==> src/rtl/j1_io_responder.sv <==
// j1_io_responder: memory-mapped GPIO, UART TX/RX and tick counter on the J1 I/O bus
module j1_io_responder #(
  parameter int CLKS_PER_BIT = 434,
  parameter int TX_DEPTH     = 4
) (
  input  logic        clk,
  input  logic        resetq,
  input  logic        io_rd,
  input  logic        io_wr,
  input  logic [15:0] mem_addr,
  input  logic [15:0] dout,
  output logic [15:0] io_din,
  input  logic [15:0] gpio_in,
  output logic [15:0] gpio_out,
  input  logic        uart_rx,
  output logic        uart_tx
);
  localparam int AW = $clog2(TX_DEPTH);
  localparam int CW = $clog2(CLKS_PER_BIT);
  typedef enum logic [1:0] {IDLE, START, DATA, STOP} state_t;
  logic wr_gpio, wr_tick, push, rd_status, rd_rx;
  logic [15:0] gpio_meta, gpio_s, tick, status;
  logic rx_meta, rx_s, rx_prev;
  logic [7:0] fifo [TX_DEPTH];
  logic [AW-1:0] wp, rp;
  logic [AW:0] count;
  logic tx_full, tx_empty, push_ok, tx_pop, tx_bit_end, tx_busy;
  state_t tx_state, tx_next;
  logic [CW-1:0] tx_cnt;
  logic [2:0] tx_idx;
  logic [7:0] tx_sh;
  state_t rx_state, rx_next;
  logic [CW-1:0] rx_cnt;
  logic [2:0] rx_idx;
  logic [7:0] rx_sh, rx_byte;
  logic rx_half, rx_bit_end, rx_done, rx_ok, rx_valid, rx_overrun, rx_frame_err, tx_overflow;
  assign wr_gpio   = io_wr && mem_addr == 16'h0000;
  assign push      = io_wr && mem_addr == 16'h0002;
  assign wr_tick   = io_wr && mem_addr == 16'h0005;
  assign rd_status = io_rd && mem_addr == 16'h0003;
  assign rd_rx     = io_rd && mem_addr == 16'h0004;
  assign tx_full   = count == (AW+1)'(TX_DEPTH);
  assign tx_empty  = count == '0;
  assign push_ok   = push && !tx_full;
  assign tx_busy   = !tx_empty || tx_state != IDLE;
  assign status    = {10'd0, tx_overflow, rx_frame_err, rx_overrun, rx_valid, tx_busy, tx_full};
  assign uart_tx   = tx_state == START ? 1'b0 : tx_state == DATA ? tx_sh[0] : 1'b1;
  // Read mux: zero unless a read is in progress outside reset
  always_comb
    io_din = !(io_rd && resetq)        ? 16'h0000 :
             mem_addr == 16'h0000      ? gpio_out :
             mem_addr == 16'h0001      ? gpio_s :
             mem_addr == 16'h0003      ? status :
             mem_addr == 16'h0004      ? {8'h00, rx_byte} :
             mem_addr == 16'h0005      ? tick : 16'h0000;
  // Synchronizers, GPIO output register and free-running tick
  always_ff @(posedge clk or negedge resetq)
    if (!resetq) begin
      gpio_meta <= '0;
      gpio_s    <= '0;
      rx_meta   <= 1'b1;
      rx_s      <= 1'b1;
      rx_prev   <= 1'b1;
      gpio_out  <= '0;
      tick      <= '0;
    end else begin
      gpio_meta <= gpio_in;
      gpio_s    <= gpio_meta;
      rx_meta   <= uart_rx;
      rx_s      <= rx_meta;
      rx_prev   <= rx_s;
      if (wr_gpio) gpio_out <= dout;
      tick      <= wr_tick ? dout : tick + 16'd1;
    end
  // TX FIFO storage; contents are invalidated by the pointer reset alone
  always_ff @(posedge clk)
    if (push_ok) fifo[wp] <= dout[7:0];
  // TX FIFO pointers and occupancy
  always_ff @(posedge clk or negedge resetq)
    if (!resetq) begin
      wp    <= '0;
      rp    <= '0;
      count <= '0;
    end else begin
      if (push_ok) wp <= wp + 1'b1;
      if (tx_pop) rp <= rp + 1'b1;
      count <= count + (AW+1)'(push_ok) - (AW+1)'(tx_pop);
    end
  assign tx_bit_end = tx_cnt == CW'(CLKS_PER_BIT - 1);
  // TX state register
  always_ff @(posedge clk or negedge resetq)
    if (!resetq) tx_state <= IDLE;
    else tx_state <= tx_next;
  // TX next state; a pop loads the shifter and starts a frame back-to-back
  always_comb begin
    tx_next = tx_state;
    tx_pop  = 1'b0;
    case (tx_state)
      IDLE:  if (!tx_empty) begin
        tx_next = START;
        tx_pop  = 1'b1;
      end
      START: if (tx_bit_end) tx_next = DATA;
      DATA:  if (tx_bit_end && tx_idx == 3'd7) tx_next = STOP;
      STOP:  if (tx_bit_end) begin
        tx_next = tx_empty ? IDLE : START;
        tx_pop  = !tx_empty;
      end
    endcase
  end
  // TX bit timer and shifter
  always_ff @(posedge clk or negedge resetq)
    if (!resetq) begin
      tx_cnt <= '0;
      tx_idx <= '0;
      tx_sh  <= '0;
    end else begin
      tx_cnt <= (tx_state == IDLE || tx_bit_end) ? '0 : tx_cnt + 1'b1;
      if (tx_pop) tx_sh <= fifo[rp];
      else if (tx_state == DATA && tx_bit_end) tx_sh <= tx_sh >> 1;
      if (tx_state == DATA && tx_bit_end) tx_idx <= tx_idx + 3'd1;
    end
  assign rx_half    = rx_cnt == CW'(CLKS_PER_BIT / 2 - 1);
  assign rx_bit_end = rx_cnt == CW'(CLKS_PER_BIT - 1);
  assign rx_ok      = rx_done && rx_s;
  // RX state register
  always_ff @(posedge clk or negedge resetq)
    if (!resetq) rx_state <= IDLE;
    else rx_state <= rx_next;
  // RX next state; start bit re-checked at mid-bit to reject glitches
  always_comb begin
    rx_next = rx_state;
    rx_done = 1'b0;
    case (rx_state)
      IDLE:  if (rx_prev && !rx_s) rx_next = START;
      START: if (rx_half) rx_next = rx_s ? IDLE : DATA;
      DATA:  if (rx_bit_end && rx_idx == 3'd7) rx_next = STOP;
      STOP:  if (rx_bit_end) begin
        rx_next = IDLE;
        rx_done = 1'b1;
      end
    endcase
  end
  // RX bit timer and LSB-first assembler
  always_ff @(posedge clk or negedge resetq)
    if (!resetq) begin
      rx_cnt <= '0;
      rx_idx <= '0;
      rx_sh  <= '0;
    end else begin
      rx_cnt <= (rx_next != rx_state || rx_bit_end) ? '0 : rx_cnt + 1'b1;
      if (rx_state == DATA && rx_bit_end) begin
        rx_sh  <= {rx_s, rx_sh[7:1]};
        rx_idx <= rx_idx + 3'd1;
      end
    end
  // RX holding register and sticky flags; a new event wins over a clearing read
  always_ff @(posedge clk or negedge resetq)
    if (!resetq) begin
      rx_byte      <= '0;
      rx_valid     <= 1'b0;
      rx_overrun   <= 1'b0;
      rx_frame_err <= 1'b0;
      tx_overflow  <= 1'b0;
    end else begin
      if (rx_ok && (!rx_valid || rd_rx)) rx_byte <= rx_sh;
      rx_valid     <= rx_ok || (rx_valid && !rd_rx);
      rx_overrun   <= (rx_overrun && !rd_status) || (rx_ok && rx_valid && !rd_rx);
      rx_frame_err <= (rx_frame_err && !rd_status) || (rx_done && !rx_s);
      tx_overflow  <= (tx_overflow && !rd_status) || (push && tx_full);
    end
endmodule

==> config.mk <==
export PLATFORM = asap7
export DESIGN_NAME = j1_io_responder
export DESIGN_NICKNAME = d
export VERILOG_FILES = /design/src/rtl/j1_io_responder.sv
export SDC_FILE = /design/constraint.sdc
export NUM_CORES = 1
export LEC_CHECK = 0
export BUFFER_PORTS_ARGS = -buffer_cell BUFx4_ASAP7_75t_R
export CAP_MARGIN = 20
export CORE_ASPECT_RATIO = 0.7
export CORE_MARGIN = 1
export CORE_UTILIZATION = 50
export CORNER = TC
export CTS_BUF_LIST = BUFx4_ASAP7_75t_R BUFx8_ASAP7_75t_R
export DETAILED_ROUTE_END_ITERATION = 10
export MAX_ROUTING_LAYER = M5
export PLACE_DENSITY = 0.79
export SETUP_SLACK_MARGIN = 5.0
export SKIP_LAST_GASP = 1
export SLEW_MARGIN = 30
export SYNTH_ARGS = -nofsm -noshare
export SYNTH_HDL_FRONTEND = slang
export SYNTH_SLANG_ARGS = --single-unit
==> constraint.sdc <==
# times in ps, capacitances in fF
create_clock -name clk -period 910 [get_ports clk]
set_clock_uncertainty 5 [all_clocks]
set_input_delay 182 -clock clk [delete_from_list [all_inputs] [get_ports clk]]
set_output_delay 182 -clock clk [all_outputs]
set_load 1 [all_outputs]
[Word-level counts from Yosys, hierarchy flattened]
Memory sizes are Yosys's and may differ from the RTL's.
Index checks and enable logic that the tools add are counted.
Word-level totals
  bits in registers: 130
  output and inout bits: 33
  memories: 1
  bits in writable memories: 32
  input bits: 53
Cells by class
  add/sub/neg operators: 9
  multiplexer cells: 32
  eq/ne operators: 22
  reductions and logical operators: 43
Memory list
  fifo: depth 4, bits a word 8, rd ports 1, clocked after memory_dff 0, write ports 1, line 24  | logic [7:0] fifo [TX_DEPTH];
Operators with widths (count)
  16-bit 2-to-1 mux: 7
  16-bit by 2-bit equality test with 1-bit output, second input constant: 2
  16-bit by 3-bit equality test with 1-bit output, second input constant: 2
  1-bit logical AND: 22
  9-bit by 1-bit adder with 9-bit output, second input constant: 2
  9-bit equality test, second input constant: 2
  2-bit 2-to-1 mux: 9
  9-bit 2-to-1 mux: 2
  16-bit by 1-bit adder with 16-bit output, second input constant: 1
  16-bit by 1-bit equality test with 1-bit output, second input constant: 1
  16-bit zero test: 1
  8-bit 2-to-1 mux: 2
  2-bit case mux with 4 select lines: 2
  3-bit equality test, second input constant: 3
  9-bit by 8-bit equality test with 1-bit output, second input constant: 1
  1-bit 2-to-1 mux: 9
  2-bit equality test, second input constant: 4
  1-bit logical OR: 8
  2-bit inequality test, second input constant: 4
  3-bit by 1-bit adder with 3-bit output, second input constant: 2
  1-bit zero test: 6
  2-bit by 1-bit adder with 2-bit output, second input constant: 2
  2-bit by 1-bit equality test with 1-bit output, second input constant: 2
  2-bit zero test: 2
  other kinds (7): 8

[Longest topological paths before layout]
Gate-level depths: netlist (run 1).
  depth after elaboration: 7
  depth in mapped cells: 9
  mapped depth without buffers: 7

[Worst setup path after synthesis (run 1)]
Ideal clock, no wire load.
  path kind: in2out
  start point: input mem_addr[4]
  end point: output io_din[10]
  buffers on the path: 2
  setup slack: 321.8 ps
  data required time: 723.0 ps
  stages on the path: 7
  arrival time: 401.2 ps
  path through: OR4x1 -> OR4x1 -> BUFx3 -> OR3x1 -> BUFx3 -> OAI22x1 -> OA21x2
Between the ends
  longest elaborated chain between the ends: 7
  elaborated cells between the ends (all ways): 11
Ends and longest elaborated chain
  start: declaration: line 10  | input logic [15:0] mem_addr,
  16-bit by 3-bit equality test with 1-bit output: line 55  | mem_addr == 16'h0005 ? tick : 16'h0000;
  16-bit 2-to-1 mux: line 55
  16-bit 2-to-1 mux: line 54  | mem_addr == 16'h0004 ? {8'h00, rx_byte} :
  16-bit 2-to-1 mux: line 53  | mem_addr == 16'h0003 ? status :
  16-bit 2-to-1 mux: line 52  | mem_addr == 16'h0001 ? gpio_s :
  16-bit 2-to-1 mux *: line 51  | mem_addr == 16'h0000 ? gpio_out :
  16-bit 2-to-1 mux *: line 50  | io_din = !(io_rd && resetq) ? 16'h0000 :
  end: declaration: line 12  | output logic [15:0] io_din,
Mark *: on every way between the ends. The rest lies on a longest branch, timed or not.

[Worst setup path in the final report (run 1)]
  start point: input mem_addr[4]
  end point: output io_din[4]
The elaborated chain is that of the path after synthesis.

==> flow_summary.json, run 1 <==
{
  "drive_above_1_share_pct": 29.8,
  "grt_util_m3_pct": 16.4,
  "power_switching_mw": 0.119,
  "synth_cell_type_count": 36,
  "drc": 0,
  "rows": 46,
  "clkSinkCount": 162,
  "synth_top_area_cell": "DFFASRHQNx1",
  "path_class": "in2out",
  "diodes": 0,
  "slew-limit-headroom_pct": 51.6,
  "core_um2": 225,
  "ys_warn_count": 1,
  "crit_fanout": 26,
  "place_congestion": 0.596,
  "path_clk_slew_ps": 19,
  "syn-cell-area_um2": 116,
  "tightest_slew_ps": 155,
  "power.share.clock_pct": 40.9,
  "grt_pass1_wl_um": 3490,
  "async_reset_ff_share_pct": 80.2,
  "grt_pass1_vias": 6897,
  "synth_commonest_cells": "DFFASRHQNx1, INVx1, NAND2x1",
  "grt_use_m4_pct": 2.91,
  "clkLatencyLatePin_ps": 81,
  "numCtsBuffers": 17,
  "seqPwrFrac_pct": 47.4,
  "grt_max_degree": 110,
  "syn_inst": 757,
  "synth_top_area_share_pct": 42.5,
  "tns_ps": 0,
  "powerDensity_nw_per_um2": 2930,
  "h-tree-depth": 4,
  "dieArea_um2": 298,
  "hold_viol": 0,
  "ant_nets": 0,
  "vias_per_cell": 7.10,
  "cts.hold.buffers_added": 0,
  "wl_per_cell_um": 2.05,
  "clockBufferDepth": 2,
  "synth.most_common_cell": "DFFASRHQNx1",
  "switching_share_pct": 30.1,
  "cp-start-kind": "input port",
  "die_h_um": 14.7,
  "synth_seq_area_share_pct": 50.6,
  "vias": 7535,
  "post-cts-setup-buffers": 0,
  "initial_core_util_pct": 51.4,
  "pin_count": 86,
  "syn_area_per_cell_um2": 0.153,
  "busiest_layer": "M2",
  "use_m2_pct": 23.9,
  "track_usage_pct": 12.0,
  "synthTopCellsByArea": "DFFASRHQNx1, DFFHQNx1, OA21x2",
  "fin_util_pct": 59.8,
  "endpoint_kind": "output pin",
  "grt_setup_unrepaired": "no",
  "post-route-min-period_ps": 692,
  "ys.flop_type": "DFFASRHQNx1",
  "cts_tree": "built",
  "drtIter0Drc": 230,
  "portBuffers": 85,
  "peakVddDrop_mv": 1.35,
  "grt.overflow.total": 0,
  "internal_power_mw": 0.276,
  "dp_hpwl_um": 1580,
  "cts-root-buf": "BUFx4",
  "fmax_ghz": 1.45,
  "setup_slack_ps": 218,
  "wl_um": 2180,
  "chipWidth_um": 20.2,
  "cap_violations": 0,
  "p_leak_nw": 114,
  "status": "complete, no violations",
  "p_comb_share_pct": 11.7,
  "pre_cts_ws_ps": 222,
  "worst_hold_path_type": "reg2reg",
  "finalCritPeriodShare_pct": 76.0,
  "synth-seq-cells": 162,
  "setup_viol": 0,
  "layout.nets": 1011,
  "area_growth_pct": 16.2,
  "cp.required_ps": 723,
  "first_pass_iters": 4,
  "slew_violations": 0,
  "cts_resized": 0,
  "arrival_ps": 505
}
-- layout by cell type, fill, tap and decap left out, types with 33 or more instances in the layout --
master | Yosys | layout
AO21x1 | 41 | 41
TIEHIx1 | 1 | 130
AND3x1 | 41 | 41
OA21x2 | 61 | 61
AND2x2 | 33 | 33
NAND2x1 | 67 | 67
DFFASRHQNx1 | 130 | 130
INVx1 | 84 | 84
BUFx4 | 0 | 88
-- flip-flops by register name, summed over array words and instances, names as in the netlist, 3 cells and up --
name	cells
fifo	32
gpio_meta	16
gpio_out	16
gpio_s	16
tick	16
rx_cnt	9
tx_cnt	9
rx_byte	8
rx_sh	8
tx_sh	8
count	3
rx_idx	3
tx_idx	3
-- power by group through the flow --
stage / registers [mW] / clock network, mW / logic, mW
finish: 0.187 / 0.161 / 0.0461
global route: 0.188 / 0.170 / 0.0486
CTS: 0.187 / 0.163 / 0.0454
detailed placement: 0.192 / 0 / 0.0454
global placement: 0.192 / 0 / 0.0446
floorplan: 0.190 / 0 / 0.0327
-- final timing paths --
check,slack [ps],cells past startpoint,endpoint,startpoint
min in group asynchronous,105,1,rx_byte[1],resetq
worst min-delay path,37,1,rx_s,rx_meta
worst max-delay path,218,8,io_din[4],mem_addr[4]
max in group asynchronous,640,3,wp[1],resetq
worst max register to register,506,8,count[1],tx_cnt[4]
worst min register to register,37,1,rx_s,rx_meta
-- metal layers --
layer | routed length (um) | up-vias
M2 | 910 | 4178
M4 | 235 | 58
M5 | 58 | 0
M7 | 0 | -
M1 | - | 2838
M6 | 0 | 0
M3 | 976 | 461
-- kinds of logic after synthesis --
family	after synthesis	share of synthesized area (%)
buffers and inverters	124	6.83
xor gates and xnor gates	26	3.60
and+or+nand+nor	238	19.0
adders and majority gates	1	0.176
DFF	162	50.6
AOI/OAI and AO/OA	205	19.8
other	1	0.0377
-- layout make-up --
cell class | count | area [um^2]
Inverter | 84 | 3.67
Clock buffer | 20 | 3.28
Tie cell | 130 | 5.69
Sequential cell | 162 | 58.6
Multi-Input combinational cell | 470 | 49.3
Tap cell | 92 | 2.68
Fill cell | 1170 | 90.6
Timing Repair Buffer | 92 | 9.81
Clock inverter | 12 | 1.65
-- per-stage QoR --
step	power, mW	instances	hold slack, ps	instance area (um^2)
floorplan	0.223	886	41.6	122
global placement	0.236	1027	41.7	129
detailed placement	0.237	1029	41.9	129
CTS	0.395	1061	37.4	134
global route	0.406	1062	39.2	135
finish	0.395	1062	37.2	135
-- critical path, cell delays in order --
cell,delay (ps)
BUFx4,22
OR4x1,49
OR4x1,67
NOR2x1,41
BUFx3,50
AOI22x1,18
OA211x2,43
BUFx4,28
Note: power is estimated with default switching activity, not from simulation.
==> run 2: changes to the inputs <==
- ABC_AREA: default -> 1
- PLACE_DENSITY: 0.79 -> 0.81
- clock period: 910 -> 600 ps (I/O delays scaled with it)
==> flow_summary.json, run 2 <==
{
  "drt-m2-wl_um": 916,
  "cp-start-kind": "input port",
  "layout.cells.most_common_list": "DFFASRHQNx1, TIEHIx1, INVx1",
  "p_comb_share_pct": 13.7,
  "cp.required_ps": 475,
  "internal_power_mw": 0.439,
  "vias_per_cell": 6.95,
  "worst_hold_path_type": "reg2reg",
  "synth_top_area_share_pct": 40.8,
  "cts-root-buf": "BUFx4",
  "endpoint_kind": "output pin",
  "vias": 8058,
  "synth.most_common_cell": "DFFASRHQNx1",
  "dpl-instance-area_um2": 136,
  "switching_share_pct": 28.5,
  "cts.hold.buffers_added": 0,
  "rows": 47,
  "path_clk_slew_ps": 17,
  "syn_inst": 839,
  "pin_count": 86,
  "power.share.clock_pct": 39.5,
  "area_growth_pct": 16.9,
  "crit_chain": "BUFx4 > NOR2x1 > AND3x4 > AND3x1 > NAND2x1 > INVx1 > NAND2x1 > NAND3x1 > AOI21x1 > AOI21x1 > BUFx4",
  "grt_max_degree": 131,
  "post-cts-setup-buffers": 0,
  "r2r_setup_slack_ps": 215,
  "place_congestion": 0.616,
  "finalCritPeriodShare_pct": 85.8,
  "syn-cell-area_um2": 121,
  "clockBufferDepth": 2,
  "powerDensity_nw_per_um2": 4340,
  "total_power_mw": 0.614,
  "peakVddDrop_mv": 1.98,
  "clkSinkCount": 162,
  "cts_tree": "built",
  "grt_pass1_wl_um": 3680,
  "status": "complete, no violations",
  "first_pass_iters": 5,
  "fillers": 1194,
  "m3_length_um": 1040,
  "async_reset_ff_share_pct": 80.2,
  "critPathMaxStageDelay_ps": 45,
  "largest_reg_flops": 32,
  "portBuffers": 85,
  "drtIter0Drc": 280,
  "slew_violations": 0,
  "clkLatencyLatePin_ps": 81,
  "synth_cell_type_count": 41,
  "critical_path.slowest_cell": "INVx1",
  "core_um2": 235,
  "hold_viol": 0,
  "track_usage_pct": 12.1,
  "slew-limit-headroom_pct": 50.1,
  "chipWidth_um": 20.6,
  "dp_hpwl_um": 1710,
  "r2r_start": "tx_cnt[0]",
  "crit_buf_inv": 3,
  "tns_ps": 0,
  "ys.flop_type": "DFFASRHQNx1",
  "wl_um": 2310,
  "setup_viol": 0,
  "die_h_um": 15.0,
  "synth_seq_area_share_pct": 48.5,
  "fin_area_um2": 141,
  "holdCritStartpoint": "gpio_meta[7]",
  "syn_area_per_cell_um2": 0.144,
  "cap_violations": 0,
  "grt_setup_unrepaired": "no",
  "grt.overflow.total": 0,
  "regMostFlops": "fifo",
  "regArea_um2": 58.6,
  "drc": 0,
  "seqPwrFrac_pct": 46.8,
  "synth_commonest_cells": "DFFASRHQNx1, INVx1, AO21x1",
  "tightest_slew_ps": 160,
  "synth-seq-cells": 162,
  "fin_util_pct": 60.1,
  "ant_nets": 0,
  "route.m4.wl_um": 292,
  "crit_start": "mem_addr[6]",
  "diodes": 0,
  "r2r_end": "count[2]",
  "crit_fanout": 8,
  "numCtsBuffers": 17,
  "synthTopCellsByArea": "DFFASRHQNx1, AO21x1, DFFHQNx1",
  "worst_r2r_path_depth": 9,
  "cts_resized": 0,
  "initial_core_util_pct": 51.4,
  "holdPathEnd": "gpio_s[7]",
  "h-tree-depth": 4,
  "synth_top_area_cell": "DFFASRHQNx1",
  "post-route-min-period_ps": 515,
  "dieArea_um2": 309,
  "power_switching_mw": 0.175,
  "path_class": "in2out",
  "multi_input_area_um2": 54.0,
  "ys_warn_count": 1,
  "drive_above_1_share_pct": 20.3,
  "critical-path-top-delay-family": "simple AND/OR/NAND/NOR gates",
  "whs_ps": 38.2,
  "p_leak_nw": 117,
  "fmax_ghz": 1.94,
  "wl_per_cell_um": 1.99,
  "hold_depth": 1,
  "arrival_ps": 390,
  "layout.nets": 1106,
  "grt_pass1_vias": 7180
}
run 2: cell type report:
| cell class | instances | area share [%] |
|---|---|---|
| timing repair buffer | 91 | 7.05 |
| tie | 130 | 4.02 |
| clock inverter | 8 | 0.454 |
| tap | 94 | 1.94 |
| sequential | 162 | 41.5 |
| multi-input combinational | 519 | 38.2 |
| clock buffer | 24 | 2.71 |
| inverter | 131 | 4.13 |
run 2: worst max-delay path by stage:
stage,endpoint,cells after the start
global placement,io_din[1],11
floorplan,io_din[10],7
global route,io_din[1],11
detailed placement,io_din[1],11
finish,io_din[1],11
CTS,io_din[1],11
run 2: power groups by stage:
stage	clock [mW]	combinational (mW)	sequential [mW]
floorplan	0	0.0607	0.292
global placement	0	0.0804	0.294
detailed placement	0	0.0815	0.294
CTS	0.245	0.0816	0.287
global route	0.256	0.0883	0.288
finish	0.242	0.0839	0.287
run 2: through the flow:
stage          std cells  setup WS [ps]
2_1_floorplan        968            165
6_report            1159           85.5
3_3_place_gp        1125           93.9
3_5_place_dp        1125           88.6
5_1_grt             1159           75.0
4_1_cts             1157           87.7
run 2: worst register-to-register path: stages (launching register included):
cell	delay, ps
DFFASRHQNx1	74
INVx1	23
AND4x1	35
NAND3x1	27
NAND2x1	49
AND2x4	41
XOR2x1	28
AND2x2	27
FAx1	18
XOR2x2	40
run 2: per-layer routing:
metal	vias up	global-route usage [%]	share of wire, %
M7	-	-	0
M6	0	-	0
M5	0	2.31	2.7
M4	67	2.86	13
M3	546	16.6	45
M2	4437	24.3	40
M1	3008	-	-
run 2: logic make-up (layout without fill, tap and decap cells):
| family | count (synthesis) | after routing | synth area share, % |
|---|---|---|---|
| XOR/XNOR | 26 | 26 | 3.46 |
| buffers and inverters | 157 | 254 | 6.82 |
| adder cells (fa/ha/maj) | 1 | 1 | 0.169 |
| AND/OR/NAND/NOR | 263 | 263 | 21.1 |
| flip-flops | 162 | 162 | 48.5 |
| other | 1 | 130 | 0.0362 |
| AO/OA/AOI/OAI | 229 | 229 | 20.0 |
==> run 3: changes to the inputs <==
- CORE_UTILIZATION: 50 -> 55
- PLACE_DENSITY: 0.81 -> 0.87
==> flow_summary.json, run 3 (same netlist as run 2, synthesis figures left out) <==
{
  "layout.cells.most_common_list": "DFFASRHQNx1, TIEHIx1, INVx1",
  "highest_layer": "M5",
  "peakVddDrop_mv": 1.58,
  "portBuffers": 85,
  "p_comb_share_pct": 13.4,
  "die_h_um": 14.4,
  "grt_pass1_vias": 7221,
  "tns_ps": 0,
  "drt-m2-wl_um": 863,
  "holdCritStartpoint": "gpio_meta[6]",
  "m3_length_um": 1070,
  "chipWidth_um": 19.7,
  "drtIter0Drc": 233,
  "area_growth_pct": 17.3,
  "grt_max_degree": 131,
  "regMostFlops": "fifo",
  "vias": 8138,
  "grt.overflow.total": 0,
  "dp_hpwl_um": 1710,
  "cts_tree": "built",
  "fin_util_pct": 66.1,
  "finalCritPeriodShare_pct": 86.2,
  "clkSinkCount": 162,
  "numCtsBuffers": 17,
  "layout.nets": 1106,
  "setup_slack_ps": 82.6,
  "ant_nets": 0,
  "grt_pass1_wl_um": 3680,
  "post-cts-setup-buffers": 0,
  "track_usage_pct": 13.2,
  "power.share.clock_pct": 40.4,
  "drc": 0,
  "power_switching_mw": 0.199,
  "wl_um": 2290,
  "cp.required_ps": 475,
  "powerDensity_nw_per_um2": 4380,
  "worst_hold_path_type": "reg2reg",
  "slew_violations": 0,
  "setup_viol": 0,
  "arrival_ps": 392,
  "dieArea_um2": 284,
  "tightest_slew_ps": 162,
  "vias_per_cell": 7.05,
  "r2r_setup_slack_ps": 210,
  "clockBufferDepth": 2,
  "total_power_mw": 0.621,
  "cts_resized": 0,
  "r2r_end": "count[2]",
  "p_leak_nw": 117,
  "largest_reg_flops": 32,
  "rows": 45,
  "switching_share_pct": 32.1,
  "hold_viol": 0,
  "slew-limit-headroom_pct": 49.5,
  "first_pass_iters": 4,
  "hold_depth": 1,
  "place_congestion": 0.649,
  "post-route-min-period_ps": 517,
  "core_um2": 215,
  "pre_cts_ws_ps": 88.4,
  "cp-start-kind": "input port",
  "pin_count": 86,
  "initial_core_util_pct": 56.4,
  "crit_fanout": 8,
  "cap_violations": 0,
  "wl_per_cell_um": 1.98,
  "r2r_start": "tx_cnt[0]",
  "path_class": "in2out",
  "drive_above_1_share_pct": 20.3,
  "seqPwrFrac_pct": 46.2,
  "h-tree-depth": 4,
  "clkLatencyLatePin_ps": 82,
  "whs_ps": 37.1,
  "fmax_ghz": 1.93,
  "path_clk_slew_ps": 20,
  "internal_power_mw": 0.421,
  "cts.hold.buffers_added": 0,
  "cts-root-buf": "BUFx4",
  "status": "complete, no violations",
  "endpoint_kind": "output pin",
  "diodes": 0,
  "route.m4.wl_um": 306,
  "holdPathEnd": "gpio_s[6]",
  "worst_r2r_path_depth": 9,
  "grt_setup_unrepaired": "no"
}
## run 3: changes by cell type in the layout (fill, tap and decap cells not counted), sizes merged
| cell | before | now |
|---|---|---|
| BUF | 115 | 108 |
| INV | 139 | 143 |
| CKINVDC | 0 | 3 |
## run 3: worst max-delay path: stages
cell and delay, ps:
BUFx4 22, NOR2x1 12, AND3x4 31, AND3x1 34, NAND2x1 18, INVx1 49, NAND2x1 22, NAND3x1 19
AOI21x1 14, AOI21x1 16, BUFx4 30
## run 3: how the worst max path moves through the flow
stage                 startpoint    endpoint  slack, ps  depth (start not counted)
floorplan           mem_addr[10]  io_din[10]        165                          7
global placement     mem_addr[6]   io_din[0]         94                         11
detailed placement   mem_addr[6]   io_din[0]         88                         11
CTS                  mem_addr[6]   io_din[0]         88                         11
global route         mem_addr[6]   io_din[0]         75                         11
finish               mem_addr[6]   io_din[0]         83                         11
## run 3: area by class of cell
cell class | count | area (um^2)
sequential | 162 | 58.6
tie | 130 | 5.69
fill | 1001 | 72.7
multi-input combinational | 519 | 54.0
inverter | 131 | 5.83
clock buffer | 17 | 2.90
timing repair buffer | 91 | 9.84
clock inverter | 15 | 2.36
tap | 90 | 2.62
## run 3: power groups by stage
stage | clock [mW] | combinational [mW] | sequential [mW]
CTS | 0.252 | 0.0813 | 0.287
global placement | 0 | 0.0801 | 0.294
detailed placement | 0 | 0.0813 | 0.294
global route | 0.262 | 0.0881 | 0.287
finish | 0.251 | 0.0835 | 0.287
floorplan | 0 | 0.0607 | 0.292
## run 3: stage by stage
step                      instance area (um^2)  std cells
after floorplan                            127        968
after global placement                     136       1121
after detailed placement                   136       1121
after CTS                                  141       1153
after global routing                       142       1155
final                                      142       1155
## run 3: routing by layer
metal	up-vias	track usage (%)
M1	3007	-
M2	4467	25.9
M3	603	18.8
M4	61	3.04
M5	0	2.37
M6	0	-
M7	-	-
